**src/rtl/uart_rx_fifo.sv**
```systemverilog
// uart_rx_fifo: 16x-oversampling UART receiver that buffers each good frame
// in a first-word-fall-through FIFO. Framing errors and overruns are reported
// as single-cycle pulses.
module uart_rx_fifo #(
    parameter int DEPTH = 8,
    parameter int AW    = 3
) (
    input  logic        Clk,
    input  logic        Rst_n,
    input  logic        Tick,
    input  logic        RxEn,
    input  logic        Rx,
    input  logic [3:0]  NBits,
    input  logic        RdEn,
    output logic [7:0]  RdData,
    output logic        Empty,
    output logic        Full,
    output logic [AW:0] Count,
    output logic        FrameErr,
    output logic        Overrun
);

    typedef enum logic [1:0] {IDLE, START, DATA, STOP} rxState_t;

    localparam logic [AW:0] DepthWords = (AW+1)'(DEPTH);

    logic          rxMeta;
    logic          rs;
    logic          prevRs;
    rxState_t      state, stateNext;
    logic [3:0]    sampleCnt, sampleCntNext;
    logic [2:0]    bitIdx, bitIdxNext;
    logic [3:0]    nBitsLat, nBitsLatNext;
    logic [7:0]    shiftReg, shiftRegNext;
    logic [2:0]    samples, samplesNext;
    logic [3:0]    nBitsClamped;
    logic          majority;
    logic          pushReq;
    logic          frameErrNext;
    logic          push;
    logic          pop;
    logic [7:0]    mem [DEPTH];
    logic [AW-1:0] wrPtr, rdPtr;
    logic [AW:0]   cnt;

    // Frame widths outside 5..8 are pinned to the nearest legal width.
    assign nBitsClamped = (NBits < 4'd5) ? 4'd5 : ((NBits > 4'd8) ? 4'd8 : NBits);

    // 2-of-3 vote over the mid-bit samples taken at counts 7, 8 and 9.
    assign majority = (samples[0] & samples[1]) | (samples[0] & samples[2]) |
                      (samples[1] & samples[2]);

    // Two-flop synchronizer for the asynchronous serial line.
    always_ff @(posedge Clk or negedge Rst_n) begin
        if (!Rst_n) begin
            rxMeta <= 1'b1;
            rs     <= 1'b1;
        end else begin
            // NOTE: non-blocking, so rs takes the pre-edge rxMeta and the two flops form a real chain.
            rxMeta <= Rx;
            rs     <= rxMeta;
        end
    end

    // Line level seen on the previous Tick, for start-edge detection.
    always_ff @(posedge Clk or negedge Rst_n) begin
        if (!Rst_n) begin
            prevRs <= 1'b1;
        end else if (Tick) begin
            prevRs <= rs;
        end
    end

    // Receiver next-state logic: bit timing, sampling and frame evaluation.
    always_comb begin
        // NOTE: every signal is defaulted first, so no path through the branches infers a latch.
        stateNext     = state;
        sampleCntNext = sampleCnt;
        bitIdxNext    = bitIdx;
        nBitsLatNext  = nBitsLat;
        shiftRegNext  = shiftReg;
        samplesNext   = samples;
        pushReq       = 1'b0;
        frameErrNext  = 1'b0;
        if (!RxEn) begin
            stateNext     = IDLE;
            sampleCntNext = 4'd0;
            bitIdxNext    = 3'd0;
            samplesNext   = 3'd0;
        end else if (Tick) begin
            if (state == IDLE) begin
                if (!rs && prevRs) begin
                    stateNext     = START;
                    sampleCntNext = 4'd0;
                    bitIdxNext    = 3'd0;
                    nBitsLatNext  = nBitsClamped;
                    shiftRegNext  = 8'd0;
                    samplesNext   = 3'd0;
                end
            end else begin
                sampleCntNext = sampleCnt + 4'd1;
                if (sampleCnt >= 4'd7 && sampleCnt <= 4'd9) begin
                    samplesNext = {samples[1:0], rs};
                end
                if (sampleCnt == 4'd15) begin
                    case (state)
                        START: begin
                            stateNext  = majority ? IDLE : DATA;
                            bitIdxNext = 3'd0;
                        end
                        DATA: begin
                            shiftRegNext[bitIdx] = majority;
                            if ({1'b0, bitIdx} == nBitsLat - 4'd1) begin
                                stateNext = STOP;
                            end else begin
                                bitIdxNext = bitIdx + 3'd1;
                            end
                        end
                        STOP: begin
                            pushReq      = majority;
                            frameErrNext = !majority;
                            stateNext    = IDLE;
                        end
                        default: stateNext = IDLE;
                    endcase
                end
            end
        end
    end

    // Receiver state registers.
    always_ff @(posedge Clk or negedge Rst_n) begin
        if (!Rst_n) begin
            state     <= IDLE;
            sampleCnt <= 4'd0;
            bitIdx    <= 3'd0;
            nBitsLat  <= 4'd8;
            shiftReg  <= 8'd0;
            samples   <= 3'd0;
        end else begin
            state     <= stateNext;
            sampleCnt <= sampleCntNext;
            bitIdx    <= bitIdxNext;
            nBitsLat  <= nBitsLatNext;
            shiftReg  <= shiftRegNext;
            samples   <= samplesNext;
        end
    end

    // A full FIFO still accepts the word when a pop happens in the same cycle.
    assign pop  = RdEn && !Empty;
    assign push = pushReq && (!Full || pop);

    // Registered single-cycle error pulses.
    always_ff @(posedge Clk or negedge Rst_n) begin
        if (!Rst_n) begin
            FrameErr <= 1'b0;
            Overrun  <= 1'b0;
        end else begin
            FrameErr <= frameErrNext;
            Overrun  <= pushReq && !push;
        end
    end

    // FIFO storage, pointers and occupancy.
    always_ff @(posedge Clk or negedge Rst_n) begin
        if (!Rst_n) begin
            // NOTE: storage is cleared on reset so the fall-through head reads 0 rather than stale data.
            for (int i = 0; i < DEPTH; i++) begin
                mem[i] <= 8'd0;
            end
            wrPtr <= '0;
            rdPtr <= '0;
            cnt   <= '0;
        end else begin
            if (push) begin
                mem[wrPtr] <= shiftRegNext;
                wrPtr      <= wrPtr + 1'b1;
            end
            if (pop) begin
                rdPtr <= rdPtr + 1'b1;
            end
            case ({push, pop})
                2'b10:   cnt <= cnt + 1'b1;
                2'b01:   cnt <= cnt - 1'b1;
                default: cnt <= cnt;
            endcase
        end
    end

    assign RdData = mem[rdPtr];
    assign Empty  = (cnt == '0);
    assign Full   = (cnt == DepthWords);
    assign Count  = cnt;

endmodule

```
**config.mk**
```make
export PLATFORM = asap7
export DESIGN_NAME = uart_rx_fifo
export DESIGN_NICKNAME = d
export VERILOG_FILES = /design/src/rtl/uart_rx_fifo.sv
export SDC_FILE = /design/constraint.sdc
export NUM_CORES = 1
export LEC_CHECK = 0
export BUFFER_PORTS_ARGS = -buffer_cell BUFx2_ASAP7_75t_R
export CAP_MARGIN = 20
export CORE_MARGIN = 1
export CORE_UTILIZATION = 56
export CORNER = WC
export DETAILED_ROUTE_END_ITERATION = 10
export GPL_TIMING_DRIVEN = 1
export PLACE_DENSITY = 0.8
export SLEW_MARGIN = 0
export SYNTH_ARGS = -nofsm -noshare
export SYNTH_HDL_FRONTEND = slang
export SYNTH_SLANG_ARGS = --single-unit
```
**constraint.sdc**
```tcl
# times in ps, capacitances in fF
create_clock -name Clk -period 550 [get_ports Clk]
set_clock_uncertainty 15 [all_clocks]
set_input_delay 82.5 -clock Clk [delete_from_list [all_inputs] [get_ports Clk]]
set_output_delay 82.5 -clock Clk [all_outputs]
set_load 5 [all_outputs]
```
# Yosys cells after proc, flatten, opt, wreduce, memory -nomap -nowiden
# Index checks and enable logic that the tools add are counted.
# word_totals
reg_bits,103
latch_bits,0
mem_bits_rw,0
rom_bits,0
input_bits,10
out_inout_bits,16
elab_cells,132
memories,0
# classes
addsub,7
mul,0
n_div,0
order_cmp,9
eq_ne,15
n_shift,0
n_mux,51
n_bitwise,7
n_reduce_logical,21
# ops
operator,count
$mux W8,9
$bwmux W64,1
$mux W3,10
$bmux W8 S3,1
$demux W8 S3,1
$mux W4,6
$mux W2,7
$mux W1,11
$add A3 B1 Y3 const B,3
$add A4 B1 Y4 const B,2
$bwmux W8,1
$eq A4 B4 Y1 const B,2
$ge A4 B4 Y1 const B,2
$ne A4 B4 Y1 const B,2
$not A3 Y4,2
$pmux W4 S2,1
$reduce_and A4 Y1,2
$sub A4 B1 Y4 const B,2
$logic_and A1 B1 Y1,7
$eq A2 B2 Y1 const B,3
$ne A3 B1 Y1 const B,2
$pmux W3 S2,1
$logic_not A1 Y1,5
$reduce_and A5 Y1,1
other kinds (22),26

# Logic depth before layout (Yosys ltp)
# Gate-level depths: netlist of run 1.
# depth
depth_word,11
ltp_mapped,10
depth_no_buf,8

# Worst setup path after synthesis of run 1
# OpenSTA, ideal clock, no wires.
# synth_path
path_type,flip-flop to flip-flop
start,register sampleCnt[0]
end,register cnt[2] (netlist: Count[2])
setup_ps,34.6
t_arrival_ps,568.7
required_time_ps,500.4
slack_ps,-68.2
stages_incl_launch_ff,11
path_buffers,2
synth_period_minus_slack_ps,618.2
cell_sequence,DFFASRHQNx1 > BUFx6f > OR4x1 > BUFx2 > OR5x1 > AND2x2 > FAx1 > INVx1 > OA211x2 > AO21x1 > XNOR2x2
# synth_via
elab_chain_cells,8
word_cells_on_any_way,10
classes_between,3 x eq/ne; 5 x mux; 2 x reduce/logical
# synth_rtl
element,line_no,text
from (decl),31,"logic [3:0] sampleCnt, sampleCntNext;"
from (signal assigned),142,sampleCnt <= sampleCntNext;
$eq A4 B4 Y1 (*),105,if (sampleCnt == 4'd15) begin
$mux W1 (*),105,
$mux W1 (*),91,if (state == IDLE) begin
$mux W1 (*),90,end else if (Tick) begin
$mux W1 (*),85,if (!RxEn) begin
$logic_and A1 B1 Y1 (*),152,assign push = pushReq && (!Full || pop);
$eq A2 B1 Y1 or $eq A2 B2 Y1 (tied branches),183,"case ({push, pop})"
$pmux W4 S2 or $reduce_bool A2 Y1 (tied branches),--,
to (signal assigned),184,2'b10: cnt <= cnt + 1'b1;
to (signal assigned),185,2'b01: cnt <= cnt - 1'b1;
to (signal assigned),186,default: cnt <= cnt;
to (decl),44,logic [AW:0] cnt;
# Every way passes the cells marked *; elsewhere a longest branch is shown, timed or not.
# A chain may end at the register's enable or synchronous reset.

# Final worst setup path of run 1
# layout_path
start,register rdPtr[0]
end,output port RdData[0]
# layout_via
elab_chain_cells,4
# layout_rtl
element,line_no,text
from (decl),43,"logic [AW-1:0] wrPtr, rdPtr;"
from (signal assigned),181,rdPtr <= rdPtr + 1'b1;
$not A3 Y4 (not written as such),191,assign RdData = mem[rdPtr];
$bmux W8 S3,191,
$mux W8 (not written as such) (2 in series),191,
to (decl),15,"output logic [7:0] RdData,"
# Every way passes these cells. The select of a mux whose other input is x is not followed.

==> flow_metrics.py, run 1 <==
metrics = {
    "outcome": {
        "outcome": "completed",
    },
    "layout": {
        "num-nets-final": 739,
        "layout.cells.most_common_list": "DFFASRHQNx1 (103), TIEHIx1 (103), NAND2x1 (85)",
        "antenna-diode-count": 0,
        "fin_cells": 822,
        "finalInstanceArea_um2": 96.67,
        "layout.core_utilization_pct": 64.90,
        "layout-drive-gt1-share_pct": 34.15,
        "area_delta_synth_final_pct": 14.11,
    },
    "cts": {
        "cts_tree": "done",
        "ctsRootBufferMaster": "BUFx4",
        "cts_sinks": 103,
        "cts_bufs_inserted": 9,
        "ctsLongestPathBuffers": 2,
        "clock_latency_ps": 99,
        "cts_htree_levels": 3,
        "clk_pin_slew_worst_paths_ps": 41,
    },
    "die": {
        "placeableCoreArea_um2": 148.9,
        "initial_utilization_pct": 56.88,
        "fp.dieH_um": 14.30,
        "die_x_um": 14.30,
        "fp.dieArea_um2": 204.5,
        "rows": 45,
        "pin_count": 26,
    },
    "timing": {
        "fmaxAchievable_mhz": 1823,
        "final.min_clock_period_ps": 548.6,
        "final_max_slew_viol_count": 0,
        "rsz_0062_raised_after_global_routing": "yes",
        "setup_violations": 0,
        "max-slew-margin-rel_pct": 31.39,
        "finalCritPeriodShare_pct": 99.74,
        "worst_hold_margin_ps": 10.68,
        "worst-slew-pin-transition_ps": 219.5,
        "final-hold-violation-count": 0,
    },
    "critical_path": {
        "crit_path_end_kind": "primary output",
        "worstPathMaxFanout": 7,
        "path_buf_inv": 3,
        "cp_top_family": "buffers and inverters",
        "cp_cell_sequence": "BUFx6f, BUFx3, NAND2x1, OA211x2, OR3x1, OA21x2, BUFx4f",
        "ff2ff_path_depth": 7,
        "critical_path_class": "reg2out",
        "worst_ep_arrival_time_ps": 451,
        "crit-reg2reg-launch": "sampleCnt[1]",
        "regToRegSetupSlack_ps": 8,
        "startpoint_type": "flip-flop",
        "critical_path_required_ps": 453,
        "critPathSlowestCell": "DFFASRHQNx1",
        "rr_endpoint": "mem[1]",
        "cpPeakStageDelay_ps": 93,
    },
    "routing": {
        "number_of_search_and_repair_iterations_in_the_first_detailed_routing_pass": 4,
        "vias": 5814,
        "drc_violation_count_after_routing": 0,
        "detail_route.vias_per_cell": 7.073,
        "antenna_violating_nets_post_route": 0,
        "routedWlPerCell_um": 1.948,
        "initialDrtViolationCount": 155,
        "drt_wl_total_um": 1601,
    },
    "place": {
        "place.port_buffers": 25,
        "post-place-cells": 793,
        "placed_cell_area_um2": 92.36,
        "dp.final_hpwl_um": 1127,
        "place_congestion": 0.5826,
    },
    "grt": {
        "grt.m4_usage_pct": 2.658,
        "grt_start_max_net_pins": 56,
        "globalRouteOverflowTotal": 0,
        "gr-usage-all-layers_pct": 9.647,
        "global_route.peak_usage_layer": "M2",
        "grt_m2_usage_pct": 21.50,
        "vias_in_the_first_global_route": 5274,
        "grt_first_pass_wirelength_um": 2565,
        "use_m3_pct": 20.82,
    },
    "yosys": {
        "postSynthCellCount": 585,
        "yosys.area_share.xor_xnor_pct": 1.515,
        "yosys.area.top_type_share_pct": 46.09,
        "synth_area_um2": 84.71,
        "avgSynthCellArea_um2": 0.1448,
        "synth-compound-area-share_pct": 21.48,
        "post_synthesis_simple_gate_area_fraction_pct": 21.14,
        "synth_fa_ha_area_share_pct": 0.3959,
        "synth_seq_cells": 103,
        "ys_top_cells_by_area": "DFFASRHQNx1 (46%), NAND2x1 (10%), OA21x2 (10%)",
        "synth_area_leader_cell": "DFFASRHQNx1",
        "synth_warnings": 1,
        "seq_area_frac_synth_pct": 46.09,
        "synth_comb_area_leader": "compound AO/OA/AOI/OAI gates",
        "post_synth_num_cell_types": 32,
    },
    "min_path": {
        "min_delay_path_class": "in2reg",
        "holdPathEnd": "nBitsLat[0]",
        "worstHoldStart": "NBits[3]",
        "worst_hold_path.num_cells": 3,
    },
    "pwr": {
        "power_uw": 512.0,
        "ir_drop_mv": 2.017,
        "powerDensity_nw_per_um2": 5297,
        "leakage_uw": 1.039,
    },
    "flow_run": {
        "drv.max_cap_violation_count": 0,
    },
}
[final cells by class]
type                       instances  area, um2
clock inverter                     2     0.1750
clock buffer                      13      1.443
tap                               90      2.624
timing repair buffer              71      7.450
multi-input combinational        379      38.72
tie                              103      4.505
sequential                       103      39.05
fill                             736      52.27
inverter                          61      2.697
[state kept, by name, indices dropped and copies added (netlist names)]
register and flops:
samples 3, rs 1, sampleCnt 4, wrPtr 3, rdPtr 3, bitIdx 3
Count 4, state 2, nBitsLat 4, prevRs 1, FrameErr 1, shiftReg 8
Overrun 1, rxMeta 1, mem 64
[synth_stat cells]
cell         number
DFFASRHQNx1     103
NAND2x1         101
OA21x2           84
INVx1            61
OA211x2          30
AO21x1           26
BUFx2            23
OR3x1            22
NOR2x1           17
OAI21x1          16
OR2x2            12
OR4x1            12
AND3x1           11
BUFx6f           10
AND2x2            9
BUFx12f           8
XNOR2x2           7
AND4x1            6
AOI21x1           5
OAI22x1           4
OR5x1             4
AO32x1            3
AND5x1            2
AO221x1           1
AOI211x1          1
FAx1              1
MAJx2             1
NAND3x1           1
NOR3x1            1
OA22x2            1
TIEHIx1           1
XOR2x2            1
[layer usage]
metal / vias up / wire, um
M1: 2140 / -
M2: 3284 / 571
M3: 363 / 857
M4: 27 / 148
M5: 0 / 23
M6: 0 / 0
M7: - / 0
[kinds of logic after synthesis]
| family | Yosys count |
|---|---|
| adder cells (fa/ha/maj) | 2 |
| AO/OA/AOI/OAI | 171 |
| buffers and inverters | 102 |
| other | 1 |
| flip-flops | 103 |
| AND/OR/NAND/NOR | 198 |
| XOR/XNOR | 8 |
[worst max-delay path by stage]
| stage | start | endpoint | slack [ps] | cells after the start |
|---|---|---|---|---|
| 2_1_floorplan | sampleCnt[1] | Count[2] | -51 | 9 |
| 3_3_place_gp | sampleCnt[2] | mem[3] | 20 | 7 |
| 3_5_place_dp | sampleCnt[2] | mem[1] | 14 | 7 |
| 4_1_cts | rdPtr[0] | RdData[2] | -0.9 | 7 |
| 5_1_grt | rdPtr[0] | RdData[0] | -13 | 7 |
| 6_report | rdPtr[0] | RdData[0] | 1 | 7 |
[worst min-delay path: stages]
cell and delay (ps):
BUFx2 21, OA211x2 37, AOI21x1 12
[timing repair]
item                                    CTS  global route
endpoints found under the setup margin    8            69
gates cloned                              3             1
setup buffers                             4             3
pin swaps                                 0             4
endpoints found under the hold margin     1             3
gates resized for setup                  21            30
hold buffers                              2             1
[per-stage QoR]
step                TNS, ps  setup slack (ps)
global route         -70.81            -12.92
CTS                 -0.8645           -0.8645
detailed placement        0             13.82
finish                    0             1.438
global placement          0             19.95
floorplan            -184.5            -51.23
[power by group]
group          internal, uW  switching (uW)
registers               152            9.07
logic                   130             128
clock network          38.1            53.4
Note: power is estimated with default switching activity, not from simulation.
==> inputs of run 2 (changes only) <==
--- a/config.mk
+++ b/config.mk
@@ -7,12 +7,12 @@
 export LEC_CHECK = 0
 export BUFFER_PORTS_ARGS = -buffer_cell BUFx2_ASAP7_75t_R
 export CAP_MARGIN = 20
-export CORE_MARGIN = 1
-export CORE_UTILIZATION = 56
+export CORE_MARGIN = 0.75
+export CORE_UTILIZATION = 45
 export CORNER = WC
 export DETAILED_ROUTE_END_ITERATION = 10
 export GPL_TIMING_DRIVEN = 1
-export PLACE_DENSITY = 0.8
+export PLACE_DENSITY = 0.68
 export SLEW_MARGIN = 0
 export SYNTH_ARGS = -nofsm -noshare
 export SYNTH_HDL_FRONTEND = slang
==> run 2 against run 1 <==
Compared with the run above: non-clock buffer count down 3; critical path type unchanged; largest power group unchanged; setup slack lost 1.2 ps; global-route usage decreased by 0.66 points.
==> flow_metrics.py, run 2 (synthesis gave the netlist of run 1 again) <==
metrics = {
    "critical_path": {
        "startpoint_type": "flip-flop",
        "regToRegSetupSlack_ps": 8,
        "critical_path_required_ps": 453,
        "critical_path_class": "reg2out",
        "worstPathMaxFanout": 7,
        "rr_endpoint": "mem[41]",
        "ff2ff_path_depth": 7,
        "crit_path_end_kind": "primary output",
        "worst_ep_arrival_time_ps": 452,
        "crit-reg2reg-launch": "sampleCnt[1]",
    },
    "die": {
        "pin_count": 26,
        "fp.dieH_um": 15.22,
        "placeableCoreArea_um2": 184.4,
        "rows": 50,
        "die_x_um": 15.22,
        "initial_utilization_pct": 45.93,
        "fp.dieArea_um2": 231.6,
    },
    "timing": {
        "final.min_clock_period_ps": 549.8,
        "fmaxAchievable_mhz": 1819,
        "worst-slew-pin-transition_ps": 187.0,
        "setup_violations": 0,
        "rsz_0062_raised_after_global_routing": "yes",
        "final_max_slew_viol_count": 0,
        "worst_hold_margin_ps": 7.283,
        "fin_setup_tns_ps": 0,
        "finalCritPeriodShare_pct": 99.96,
        "max-slew-margin-rel_pct": 41.57,
        "final-hold-violation-count": 0,
    },
    "flow_run": {
        "drv.max_cap_violation_count": 0,
    },
    "routing": {
        "detail_route.vias_per_cell": 6.841,
        "antenna_violating_nets_post_route": 0,
        "drc_violation_count_after_routing": 0,
        "drt_wl_total_um": 1631,
        "number_of_search_and_repair_iterations_in_the_first_detailed_routing_pass": 4,
        "vias": 5678,
        "routedWlPerCell_um": 1.965,
        "initialDrtViolationCount": 125,
    },
    "pwr": {
        "ir_drop_mv": 2.768,
        "leakage_uw": 1.049,
        "powerDensity_nw_per_um2": 5355,
    },
    "min_path": {
        "min_delay_path_class": "in2async",
    },
    "layout": {
        "num-nets-final": 736,
        "max_flop_register": "mem",
        "largest_register_ffs": 64,
        "filler_cell_count": 942,
        "fin_cells": 830,
        "layout.cells.most_common_list": "DFFASRHQNx1 (103), TIEHIx1 (103), NAND2x1 (86)",
        "area_delta_synth_final_pct": 14.72,
        "largestRegisters": "mem (64), shiftReg (8)",
        "layout-drive-gt1-share_pct": 33.84,
        "antenna-diode-count": 0,
    },
    "grt": {
        "grt_first_pass_wirelength_um": 2626,
        "globalRouteOverflowTotal": 0,
        "grt_start_max_net_pins": 50,
        "vias_in_the_first_global_route": 5208,
        "gr-usage-all-layers_pct": 8.983,
    },
    "place": {
        "place_congestion": 0.5540,
        "dp.final_hpwl_um": 1120,
        "post-place-cells": 799,
        "place.port_buffers": 25,
    },
    "cts": {
        "clk_pin_slew_worst_paths_ps": 48,
        "clock_latency_ps": 99,
        "ctsLongestPathBuffers": 2,
        "cts_sinks": 103,
        "cts_tree": "done",
        "cts_htree_levels": 3,
        "ctsRootBufferMaster": "BUFx4",
        "cts_bufs_inserted": 9,
    },
    "outcome": {
        "outcome": "completed",
    },
}
[run 2: worst max-delay path by stage]
stage,slack [ps],cells after the start,to,from
4_1_cts,-4,7,RdData[3],rdPtr[1]
5_1_grt,-16,7,RdData[5],rdPtr[0]
6_report,0.2,6,RdData[4],rdPtr[1]
3_3_place_gp,16,7,mem[40],sampleCnt[2]
2_1_floorplan,-51,9,Count[2],sampleCnt[1]
3_5_place_dp,13,7,mem[35],sampleCnt[3]
[run 2: repair_timing]
action                                  4_1_cts  5_1_grt
gates resized for setup                      40       21
hold buffers                                  3        0
setup buffers                                 3        3
endpoints found under the hold margin        38        0
gates cloned                                  5        1
pin swaps                                     0       11
endpoints found under the setup margin        8       72
[run 2: report_power, final]
part	switching, uW	leakage [uW]	total (uW)	internal (uW)
registers	11.8	0.279	164	152
logic	126	0.742	262	135
clock network	59.8	0.0276	93.7	33.9
[run 2: area by class of cell]
cell class / instances / area (um2) / share of cell area [%]
clock buffers: 10 / 1.123 / 1.155
well taps: 100 / 2.916 / 3.001
inverters: 61 / 2.756 / 2.836
clock inverters: 6 / 0.5249 / 0.5401
flip-flops and latches: 103 / 39.05 / 40.18
tie cells: 103 / 4.505 / 4.636
repair buffers: 68 / 7.640 / 7.862
multi-input cells: 379 / 38.67 / 39.79
[run 2: critical path, stage by stage, from the launching register on]
cell and delay, ps:
DFFASRHQNx1 100, BUFx6f 41, BUFx3 37, OA211x2 59, OR3x1 51, OA21x2 32
BUFx6f 31
[run 2: through the flow]
stage / area, um2 / total power (uW) / setup WS, ps / utilization [%]
after global placement: 92.34 / 374.3 / 16.27 / 50.06
after CTS: 96.10 / 505.2 / -4.019 / 52.10
after global routing: 97.18 / 538.5 / -16.47 / 52.69
final: 97.18 / 520.4 / 0.2376 / 52.69
after detailed placement: 92.34 / 376.0 / 12.66 / 50.06
after floorplan: 90.12 / 339.2 / -51.23 / -
[run 2: per-layer routing]
layer | vias up | GRT usage, % | wire length [um]
M5 | 0 | 1.923 | 29
M7 | - | 0 | 0
M2 | 3230 | 21.23 | 619
M3 | 288 | 18.63 | 846
M4 | 25 | 2.018 | 135
M6 | 0 | 0 | 0
M1 | 2135 | - | -
==> inputs of run 3 (changes only) <==
--- a/config.mk
+++ b/config.mk
@@ -13,6 +13,8 @@
 export DETAILED_ROUTE_END_ITERATION = 10
 export GPL_TIMING_DRIVEN = 1
 export PLACE_DENSITY = 0.68
+export SETUP_SLACK_MARGIN = 10.0
+export SKIP_CTS_REPAIR_TIMING = 1
 export SLEW_MARGIN = 0
 export SYNTH_ARGS = -nofsm -noshare
 export SYNTH_HDL_FRONTEND = slang
==> constraint.sdc (replaced) <==
# times in ps, capacitances in fF
create_clock -name Clk -period 550 [get_ports Clk]
set_clock_uncertainty 15 [all_clocks]
set_input_delay 110 -clock Clk [delete_from_list [all_inputs] [get_ports Clk]]
set_output_delay 110 -clock Clk [all_outputs]
set_load 5 [all_outputs]
==> run 3 against run 2 <==
Compared with the run above: the run now ends with setup timing unresolved; total power down 2.2%; maximum frequency shrank 5.0%; first-iteration DRC count fell by 1.6%; count of clock-buffer cells in the layout grew 2; cell count is 2.3% higher; clock power increased by 6.1%; die area unchanged; non-clock buffer count rose by 18; setup slack worse by 29 ps; hold slack gained 10 ps; register-to-register slack got worse by 21 ps; sequential power is essentially flat; largest cell class is now multi-input combinational cells.
==> flow_metrics.py, run 3 (synthesis gave the netlist of run 1 again) <==
metrics = {
    "min_path": {
        "worst_hold_path.num_cells": 2,
        "worstHoldStart": "Rx",
        "holdPathEnd": "rxMeta",
        "min_delay_path_class": "in2reg",
    },
    "cts": {
        "cts_bufs_inserted": 9,
        "cts_tree": "done",
        "ctsLongestPathBuffers": 2,
        "clk_pin_slew_worst_paths_ps": 43,
        "cts_sinks": 103,
        "cts_htree_levels": 3,
        "clock_latency_ps": 98,
        "ctsRootBufferMaster": "BUFx4",
    },
    "outcome": {
        "violations": "setup timing",
        "outcome": "complete, but fails checks",
    },
    "routing": {
        "drc_violation_count_after_routing": 0,
        "detail_route.vias_per_cell": 6.835,
        "antenna_violating_nets_post_route": 0,
        "drt_wl_total_um": 1670,
        "m3_wirelength_um": 893,
        "vias": 5803,
        "m4_wirelength_um": 135,
        "routedWlPerCell_um": 1.967,
        "initialDrtViolationCount": 123,
        "number_of_search_and_repair_iterations_in_the_first_detailed_routing_pass": 3,
        "total_routed_wire_length_on_the_m2_layer_um": 614,
    },
    "critical_path": {
        "path_common_cell": "BUFx6f",
        "startpoint_type": "flip-flop",
        "cp_cell_sequence": "BUFx6f, BUFx6f, OA211x2, OR3x1, OA21x2, BUFx3",
        "crit-reg2reg-launch": "sampleCnt[1]",
        "cp_top_family": "buffers and inverters",
        "path_buf_inv": 3,
        "cpPeakStageDelay_ps": 102,
        "critical_path_class": "reg2out",
        "ff2ff_path_depth": 9,
        "critPathSlowestCell": "DFFASRHQNx1",
        "critical_path_required_ps": 425,
        "worstPathMaxFanout": 13,
        "rr_endpoint": "Count[2]",
        "crit_path_end_kind": "primary output",
        "worst_ep_arrival_time_ps": 454,
        "regToRegSetupSlack_ps": -13,
    },
    "grt": {
        "globalRouteOverflowTotal": 0,
        "vias_in_the_first_global_route": 5241,
        "grt_start_max_net_pins": 55,
        "gr-usage-all-layers_pct": 8.844,
        "grt_first_pass_wirelength_um": 2624,
    },
    "die": {
        "pin_count": 26,
        "fp.dieArea_um2": 231.6,
        "initial_utilization_pct": 45.93,
        "placeableCoreArea_um2": 184.4,
        "die_x_um": 15.22,
        "fp.dieH_um": 15.22,
        "rows": 50,
    },
    "flow_run": {
        "drv.max_cap_violation_count": 0,
    },
    "layout": {
        "max_flop_register": "mem",
        "num-nets-final": 755,
        "largestRegisters": "mem (64), shiftReg (8)",
        "area_delta_synth_final_pct": 17.83,
        "filler_cell_count": 909,
        "antenna-diode-count": 0,
        "largest_register_ffs": 64,
        "fin_cells": 849,
        "layout-drive-gt1-share_pct": 37.38,
        "layout.cells.most_common_list": "DFFASRHQNx1 (103), TIEHIx1 (103), OA21x2 (84)",
    },
    "place": {
        "post-place-cells": 804,
        "place.port_buffers": 25,
        "place_congestion": 0.5286,
        "place_worst_setup_slack_ps": 9.385,
        "dp.final_hpwl_um": 1144,
    },
    "timing": {
        "final.setup.worst_slack_ps": -28.71,
        "final-hold-violation-count": 0,
        "setup_violations": 19,
        "finalCritPeriodShare_pct": 105.2,
        "rsz_0062_raised_after_global_routing": "yes",
        "worst-slew-pin-transition_ps": 228.5,
        "final.min_clock_period_ps": 578.7,
        "final_max_slew_viol_count": 0,
        "fmaxAchievable_mhz": 1728,
        "max-slew-margin-rel_pct": 28.60,
        "fin_setup_tns_ps": -287.2,
    },
    "pwr": {
        "powerDensity_nw_per_um2": 5097,
        "ir_drop_mv": 2.399,
        "leakage_uw": 1.119,
    },
}
-- run 3: worst max path at each step --
stage,startpoint,to,slack (ps),cells past startpoint
final,rdPtr[0],RdData[3],-29,6
after global routing,rdPtr[0],RdData[1],-44,6
after CTS,rdPtr[1],RdData[3],-82,6
after detailed placement,samples[0],Count[2],9,8
after global placement,samples[0],Count[2],14,8
after floorplan,sampleCnt[1],Count[2],-51,9
-- run 3: power by group --
group / total, uW / switching [uW] / internal, uW
sequential: 162 / 9.89 / 152
clock: 99.4 / 57.9 / 41.4
combinational: 247 / 125 / 121
-- run 3: layout make-up --
| type | instances | area, um2 | area share, % |
|---|---|---|---|
| clock inverter | 4 | 0.3208 | 0.3214 |
| tap | 100 | 2.916 | 2.921 |
| sequential | 103 | 39.05 | 39.12 |
| clock buffer | 12 | 1.473 | 1.475 |
| multi-input combinational | 380 | 39.63 | 39.70 |
| inverter | 61 | 2.697 | 2.702 |
| timing repair buffer | 86 | 9.229 | 9.246 |
| tie | 103 | 4.505 | 4.514 |
-- run 3: through the flow --
stage | hold slack, ps | power (uW) | utilization [%] | instance area, um2
CTS | -13.27 | 476.5 | 51.30 | 94.62
global placement | 54.43 | 378.0 | 50.33 | 92.83
global route | 7.449 | 524.8 | 54.12 | 99.81
detailed placement | 57.07 | 380.6 | 50.33 | 92.83
floorplan | 52.16 | 339.1 | - | 90.24
finish | 17.45 | 508.7 | 54.12 | 99.81
-- run 3: metal layers --
layer  GRT usage (%)  up-vias  part of all wire (%)
M2             20.21     3301                    37
M7                 0        -                     0
M6                 0        0                     0
M5             1.563        0                   1.6
M1                 -     2175                     -
M3             18.96      292                    53
M4             2.225       35                   8.1
